## config.mk

```make
export PLATFORM = asap7
export DESIGN_NAME = commit_monitor
export DESIGN_NICKNAME = d
export VERILOG_FILES = /design/src/rtl/commit_monitor.sv
export SDC_FILE = /design/constraint.sdc
export NUM_CORES = 2
export LEC_CHECK = 0
export BUFFER_PORTS_ARGS = -buffer_cell BUFx2_ASAP7_75t_R
export CAP_MARGIN = 0
export CORE_MARGIN = 1.5
export CORE_UTILIZATION = 40
export CORNER = BC
export CTS_CLUSTER_DIAMETER = 15
export DETAILED_ROUTE_END_ITERATION = 10
export PLACE_DENSITY = 0.56
export SLEW_MARGIN = 20
export SYNTH_ARGS = -nofsm -noshare
export SYNTH_HDL_FRONTEND = slang
export SYNTH_SLANG_ARGS = --single-unit
```

## constraint.sdc

```tcl
# times in ps, capacitances in fF
create_clock -name clock -period 1320 [get_ports clock]
set_input_delay 264 -clock clock [delete_from_list [all_inputs] [get_ports clock]]
set_output_delay 264 -clock clock [all_outputs]
set_load 10 [all_outputs]
```

## src/rtl/commit_monitor.sv

```systemverilog
// Retire-side monitor: counts cycles/instructions, queues commit records in a
// multi-write trace FIFO and decides when the run ends (error or watchdog).
package commit_monitor_pkg;
   typedef enum logic [3:0] {
      NO_ERROR     = 4'd0,
      ILLEGAL_INST = 4'd1,
      LOAD_FAULT   = 4'd2,
      STORE_FAULT  = 4'd3,
      ECALL_TRAP   = 4'd4
   } exception_code_e;
endpackage

// Per-lane write slot: lane i lands at wptr+i when the group is accepted.
module commit_monitor_lane #(
   parameter int DEPTH = 16,
   parameter int LANE  = 0,
   parameter int NW    = 2
) (
   input  logic                     push,
   input  logic [NW-1:0]            n,
   input  logic [$clog2(DEPTH)-1:0] wptr,
   output logic                     we,
   output logic [$clog2(DEPTH)-1:0] idx
);
   localparam int PW = $clog2(DEPTH);
   assign we  = push && (int'(n) > LANE);
   assign idx = wptr + PW'(LANE);
endmodule

module commit_monitor
   import commit_monitor_pkg::*;
#(
   parameter int WAYS       = 3,
   parameter int XLEN       = 32,
   parameter int DEPTH      = 16,
   parameter int CNT_W      = 64,
   parameter int WDOG_LIMIT = 50_000_000
) (
   input  logic                       clock,
   input  logic                       reset_n,
   input  logic [WAYS-1:0]            commit_valid,
   input  logic [WAYS-1:0]            commit_wr_en,
   input  logic [WAYS-1:0][4:0]       commit_arn,
   input  logic [WAYS-1:0][XLEN-1:0]  commit_pc,
   input  logic [WAYS-1:0][XLEN-1:0]  commit_data,
   input  exception_code_e            error_status,
   output logic                       trace_valid,
   input  logic                       trace_ready,
   output logic [XLEN-1:0]            trace_pc,
   output logic [XLEN-1:0]            trace_data,
   output logic [4:0]                 trace_arn,
   output logic                       trace_wr_en,
   output logic [CNT_W-1:0]           cycle_count,
   output logic [CNT_W-1:0]           instr_count,
   output logic [CNT_W-1:0]           drop_count,
   output logic                       overflow,
   output logic                       halted,
   output logic [1:0]                 halt_cause,
   output exception_code_e            halt_code
);
   localparam int PW = $clog2(DEPTH);
   localparam int CW = PW + 1;
   localparam int NW = $clog2(WAYS + 1);
   localparam int IW = $clog2(WDOG_LIMIT + 1);

   typedef struct packed {
      logic [XLEN-1:0] pc;
      logic [XLEN-1:0] data;
      logic [4:0]      arn;
      logic            wr_en;
   } rec_t;

   typedef enum logic [1:0] {RUN, DRAIN, HALTED} state_e;

   state_e               state, state_nx;
   rec_t                 mem [DEPTH];
   rec_t                 head;
   logic [PW-1:0]        wptr, rptr;
   logic [CW-1:0]        count, free;
   logic [IW-1:0]        idle;
   logic [NW-1:0]        n;
   logic                 run, fits, push, drop, pop, err, wdog;
   logic [WAYS-1:0]      lane_we;
   logic [WAYS-1:0][PW-1:0] lane_idx;

   always_comb begin
      n = '0;
      for (int i = 0; i < WAYS; i++) n = n + NW'(commit_valid[i]);
   end

   // Free space is judged on the pre-pop count, so a full FIFO drops even if it pops this cycle.
   assign run         = (state == RUN);
   assign free        = CW'(DEPTH) - count;
   assign fits        = (free >= CW'(n));
   assign push        = run && (n != '0) && fits;
   assign drop        = run && (n != '0) && !fits;
   assign trace_valid = (count != '0);
   assign pop         = trace_valid && trace_ready;
   assign err         = (error_status != NO_ERROR);
   assign wdog        = (idle == IW'(WDOG_LIMIT - 1)) && (n == '0);

   for (genvar g = 0; g < WAYS; g++) begin : g_lane
      commit_monitor_lane #(.DEPTH(DEPTH), .LANE(g), .NW(NW)) u_lane (
         .push (push),
         .n    (n),
         .wptr (wptr),
         .we   (lane_we[g]),
         .idx  (lane_idx[g])
      );
   end

   always_comb begin
      state_nx = state;
      case (state)
         RUN:     if (err || wdog) state_nx = DRAIN;
         DRAIN:   if (count == '0) state_nx = HALTED;
         HALTED:  state_nx = HALTED;
         default: state_nx = RUN;
      endcase
   end

   always_ff @(posedge clock) begin
      if (!reset_n) begin
         state       <= RUN;
         wptr        <= '0;
         rptr        <= '0;
         count       <= '0;
         idle        <= '0;
         cycle_count <= '0;
         instr_count <= '0;
         drop_count  <= '0;
         overflow    <= 1'b0;
         halt_cause  <= 2'd0;
         halt_code   <= NO_ERROR;
      end else begin
         state <= state_nx;
         if (pop)  rptr <= rptr + 1'b1;
         if (push) wptr <= wptr + PW'(n);
         count <= count + (push ? CW'(n) : CW'(0)) - (pop ? CW'(1) : CW'(0));
         if (run) begin
            cycle_count <= cycle_count + 1'b1;
            instr_count <= instr_count + CNT_W'(n);
            idle        <= (n != '0) ? '0 : idle + 1'b1;
            if (drop) begin
               drop_count <= drop_count + CNT_W'(n);
               overflow   <= 1'b1;
            end
            // Error outranks a coincident watchdog expiry.
            if (err) begin
               halt_cause <= 2'd1;
               halt_code  <= error_status;
            end else if (wdog) begin
               halt_cause <= 2'd2;
               halt_code  <= NO_ERROR;
            end
         end
      end
   end

   always_ff @(posedge clock) begin
      for (int i = 0; i < WAYS; i++)
         if (lane_we[i])
            mem[lane_idx[i]] <= '{pc: commit_pc[i], data: commit_data[i],
                                  arn: commit_arn[i], wr_en: commit_wr_en[i]};
   end

   // Storage is not reset; gating on trace_valid keeps the head outputs at 0 when empty.
   assign head        = mem[rptr];
   assign trace_pc    = trace_valid ? head.pc    : '0;
   assign trace_data  = trace_valid ? head.data  : '0;
   assign trace_arn   = trace_valid ? head.arn   : '0;
   assign trace_wr_en = trace_valid ? head.wr_en : 1'b0;
   assign halted      = (state == HALTED);
endmodule

```

* Yosys cells after proc, flatten, opt, wreduce, memory -nomap -nowiden
Memory sizes are Yosys's and may differ from the RTL's. A register that Yosys moved wholly into a read port is not among the register bits.
Index checks and enable logic that the tools add are counted.
** Operators by class
- $add $sub $neg :: 13
- Magnitude comparators :: 4
- Equal/unequal tests :: 5
- Muxes and demuxes :: 22
- Reductions and logical operators :: 20
** Operators by type and width (number)
- $add 64x2->64 :: 2
- $add 64x1->64 const B :: 1
- $mux 32 :: 2
- $add 26x1->26 const B :: 1
- $eq 26x26->1 const B :: 1
- $mux 26 :: 1
- $mux 4 :: 4
- $mux 2 :: 5
- $add 4x1->4 const B :: 2
- $logic_and 1x1->1 :: 8
- $mux 1 :: 8
- $pmux 2 s3 :: 1
- $reduce_and 2->1 :: 3
- $add 5x2->5 :: 1
- $ge 5x2->1 :: 1
- $logic_not 5->1 :: 1
- $mux 5 :: 1
- $reduce_bool 5->1 :: 1
- $sub 5x1->5 :: 1
- $sub 5x5->5 const A :: 1
- $add 4x2->4 :: 1
- $add 4x2->4 const B :: 1
- $gt 2x1->1 const B :: 2
- $logic_not 2->1 :: 2
- other kinds (11) :: 12
** Word-level totals
- Register bits :: 240
- RAM bits :: 1120
- Input bits :: 220
- Output and inout bits :: 271
- Memories :: 1
** Memory list
- mem :: depth 16, width 70, read ports 1, clocked after Yosys merged registers in 1, write ports 3, RTL line 76 : rec_t mem [DEPTH];

* Logic depth before layout (Yosys ltp)
- Depth in word-level cells :: 8
- Depth in mapped cells :: 17
- Mapped depth without buffers :: 13

* Hierarchy
A second synthesis with hierarchy kept.
** Second synthesis, totals
- Cell total of the unflattened synthesis :: 11921
- Area total of the unflattened synthesis :: 1339.596 sq um
** Modules (own cells, without submodules)
- commit_monitor :: times used 1, cells an instance 11903, area an instance 1337.715 sq um
- commit_monitor_lane at g_lane[1].u_lane :: times used 1, cells an instance 7, area an instance 0.802 sq um
- commit_monitor_lane at g_lane[2].u_lane :: times used 1, cells an instance 6, area an instance 0.685 sq um
- commit_monitor_lane at g_lane[0].u_lane :: times used 1, cells an instance 5, area an instance 0.394 sq um

* Least setup slack after synthesis
No wires, ideal clock.
- Path type :: input -> register
- Start point :: in commit_valid[1]
- End point :: reg count[3]
- Setup time :: 15.0 ps
- Data arrival time :: 640.9 ps
- Data required time :: 1305.0 ps
- Path slack :: 664.0 ps
- Stages :: 16
- Buffers on the path :: 4
- Cells stage by stage :: INVx1 -> FAx1 -> BUFx6f -> NOR2x1 -> AO21x1 -> AO221x1 -> BUFx6f -> BUFx6f -> AND2x2 -> BUFx2 -> XNOR2x2 -> FAx1 -> FAx1 -> XNOR2x2 -> XNOR2x2 -> AND2x2
** On the way
- Longest elaborated chain between the ends :: 8
** Ends and longest elaborated chain
- start, declared :: RTL line 41 : input logic [WAYS-1:0] commit_valid,
- $add 1x1->2 * :: RTL line 88 : for (int i = 0; i < WAYS; i++) n = n + NW'(commit_valid[i]);
- $add 2x1->2 * :: RTL line 88
- parallel branches: the longest is 3 deep, another holds $ge 5x2->1
- $mux 2 * :: RTL line 139 : count <= count + (push ? CW'(n) : CW'(0)) - (pop ? CW'(1) : CW'(0));
- $add 5x2->5 * :: RTL line 139
- $sub 5x1->5 * :: RTL line 139
- end signal, assigned :: RTL line 139
- end, declared :: RTL line 79 : logic [CW-1:0] count, free;
Mark *: on every way between the ends.
A chain may end at the register's enable or synchronous reset.

==> flow_metrics.env <==
export IMPL_grt_pass1_vias=100698
export IMPL_drv_slew=19
export IMPL_clkSinkCount=1364
export IMPL_maxCapViolCount=0
export IMPL_wl_m4_um=9810
export IMPL_placeableCoreArea_um2=3450
export IMPL_leakage_nw=830
export IMPL_irDropWorstVdd_v=0.00227
export IMPL_vias=120532
export IMPL_io_pin_count=491
export IMPL_fin_nets=10071
export IMPL_syn2layout_area_growth_pct=0.788
export IMPL_ys_flop_type="DFFHQNx1"
export IMPL_die_h_um=61.9
export IMPL_initial_core_util_pct=40.3
export IMPL_cellPowerDensity_nw_per_um2=5460
export IMPL_start_kind="input port"
export IMPL_syn_area_um2=1390
export IMPL_ys_warnings_count=1
export IMPL_dpl_instance_area_um2=1350
export IMPL_die_area_um2=3840
export IMPL_final_area_um2=1400
export IMPL_max_freq_mhz=1080
export IMPL_arrival_ps=1014
export IMPL_ys_ff_latch=1364
export IMPL_path_class="input port to flop"
export IMPL_yosys_area_top_type_share_pct=28.6
export IMPL_syn_nets=10817
export IMPL_cts_tree="built"
export IMPL_setup_tns_final_ps=0
export IMPL_postSynthCellCount=10591
export IMPL_max_slew_margin_pct=-7.33
export IMPL_final_layout_size_suffix_gt1_share_pct=27.4
export IMPL_grt_max_degree=150
export IMPL_insertion_delay_ps=102
export IMPL_globalRouteTotalUtil_pct=16.4
export IMPL_ys_types=47
export IMPL_cts_repair_resized=0
export IMPL_drt_iter0_drc=2867
export IMPL_end_kind="flop"
export IMPL_synth_avg_cell_area_um2=0.131
export IMPL_place_hpwl_um=31300
export IMPL_root_buffer="BUFx16f"
export IMPL_diodes=0
export IMPL_cp_data_required_time_ps=1412
export IMPL_drt_wl_total_um=55500
export IMPL_grt_pass1_wl_um=74800
export IMPL_drc=0
export IMPL_power_w=0.00765
export IMPL_violations="max-slew violations"
export IMPL_drt_vias_per_instance=11.4
export IMPL_post_cts_setup_buffers=0
export IMPL_timing_final_crit_period_ps=922
export IMPL_rows=217
export IMPL_grt_overflow=0
export IMPL_timing_final_hold_violations=0
export IMPL_gp_congestion=0.606
export IMPL_fin_skew_ps=9.65
export IMPL_dr_pass1_iters=6
export IMPL_port_buffers=490
export IMPL_worst_pin_slew_ps=343
export IMPL_post_route_period_util_pct=69.9
export IMPL_fp_dieW_um=61.9
export IMPL_clk_pin_slew_ps=17
export IMPL_crit_path_max_fanout=58
export IMPL_synth_async_reset_ratio_pct=0
export IMPL_status="finished with violations"
export IMPL_cts_made_buffers=86
export IMPL_postRouteAntennaNets=0
export IMPL_synth_area_leaders="DFFHQNx1, AOI221x1, AOI211x1"
export IMPL_clk_path_buf_depth=4
export IMPL_setup_viol=0
export IMPL_wl_m2_um=18200
export IMPL_ctsHoldBuffers=0
export IMPL_detail_route_wl_per_cell_um=5.25
export IMPL_rsz0062_at_grt="no"
export IMPL_min_path_type="flop to flop"
export IMPL_hold_ws_ps=35.4
export IMPL_cts_htree_levels=3
export IMPL_synth_top_area_cell="DFFHQNx1"
export IMPL_dr_wl_m3_um=25000
export IMPL_yosysSeqAreaShare_pct=28.6
-- per-layer routing --
layer / global-route usage [%] / up-vias / share of wire (%)
M1: - / 38520 / -
M3: 31.3 / 12847 / 45
M6: 0.0191 / 0 / 0.087
M7: 0 / - / 0
M2: 35.7 / 67424 / 33
M5: 4.26 / 50 / 4.3
M4: 9.02 / 1691 / 18
-- sequential cells by signal, summed over array words and instances, names as in the netlist, 4 cells and up, named ones only --
register     count
cycle_count     64
halt_code        4
drop_count      64
mem           1120
idle            26
wptr             4
instr_count     64
count            5
rptr             4
-- synth_stat cells, types with 13 or more instances --
library cell	n
AOI221x1	629
AND2x2	599
OAI22x1	141
AND5x1	77
AND4x1	1067
INVx1	480
DFFHQNx1	1364
OR3x1	309
OR2x2	243
AOI21x1	88
NAND2x1	438
AOI22x1	70
BUFx3	129
AO221x1	72
XNOR2x2	99
OAI21x1	348
OR4x1	199
OA21x2	325
NOR2x1	31
AO31x2	73
AO21x1	826
AND3x1	390
BUFx4f	13
OA211x2	469
BUFx6f	15
BUFx2	1316
OR5x1	70
AOI211x1	635
-- stage by stage --
step,utilization [%],std cells,setup slack [ps]
after CTS,40.5,10550,473
final,40.6,10559,398
after detailed placement,39.1,10401,359
after global placement,39.1,10401,365
after floorplan,-,10591,664
after global routing,40.6,10559,416
-- report_power, final --
group	switching (W)	internal [W]	leakage, nW
Sequential	0.000274	0.00228	193
Combinational	0.00204	0.00135	588
Clock	0.000656	0.00105	48.9
Total	0.00297	0.00468	830
-- layout by cell type, fill, tap and decap left out, types with 114 or more instances in the layout --
| master | synthesis | layout |
|---|---|---|
| DFFHQNx1 | 1364 | 1360 |
| AND4x1 | 1067 | 1059 |
| AO21x1 | 826 | 826 |
| AOI211x1 | 635 | 635 |
| AOI221x1 | 629 | 629 |
| AND2x2 | 599 | 595 |
| BUFx2 | 1316 | 497 |
| INVx1 | 480 | 475 |
| OA211x2 | 469 | 469 |
| NAND2x1 | 438 | 434 |
| AND3x1 | 390 | 380 |
| OAI21x1 | 348 | 348 |
| OA21x2 | 325 | 325 |
| OR3x1 | 309 | 284 |
| OR2x2 | 243 | 243 |
| OR4x1 | 199 | 196 |
| OAI22x1 | 141 | 141 |
| BUFx3 | 129 | 114 |
-- worst paths after layout --
path	startpoint	end	slack [ps]	cells after the start
setup / recovery	commit_valid[0]	mem[9][45]	398	10
hold / removal	mem[1][8]	mem[1][8]	35	1
setup reg to reg	state[0]	mem[9][45]	673	7
hold reg to reg	mem[1][8]	mem[1][8]	35	1
-- logic make-up (layout without fill, tap and decap cells) --
| logic type | Yosys count | after routing | share of synthesized area, % |
|---|---|---|---|
| AOI/OAI and AO/OA | 3680 | 3680 | 36.7 |
| and+or+nand+nor | 3460 | 3460 | 23.6 |
| buffers and inverters | 1967 | 1282 | 9.69 |
| DFF | 1364 | 1364 | 28.6 |
| xor gates and xnor gates | 114 | 114 | 1.32 |
| adders and majority gates | 6 | 6 | 0.0881 |
-- layout make-up --
class                   instances  area [um2]
fillers                     16044        2050
multi-input cells            7260         859
flip-flops and latches       1364         398
repair buffers                653        54.5
clock buffers                 130        46.2
inverters                     480        21.1
well taps                     653        19.0
clock inverters                19        2.54
-- critical path, stage by stage --
cell     delay, ps
BUFx2           13
INVx1           12
FAx1           121
OA211x2         82
AND3x4          70
NAND2x2         86
OR2x2           68
NAND2x2         49
BUFx3           52
AO31x2          28
Power figures use the tool's default switching activity.
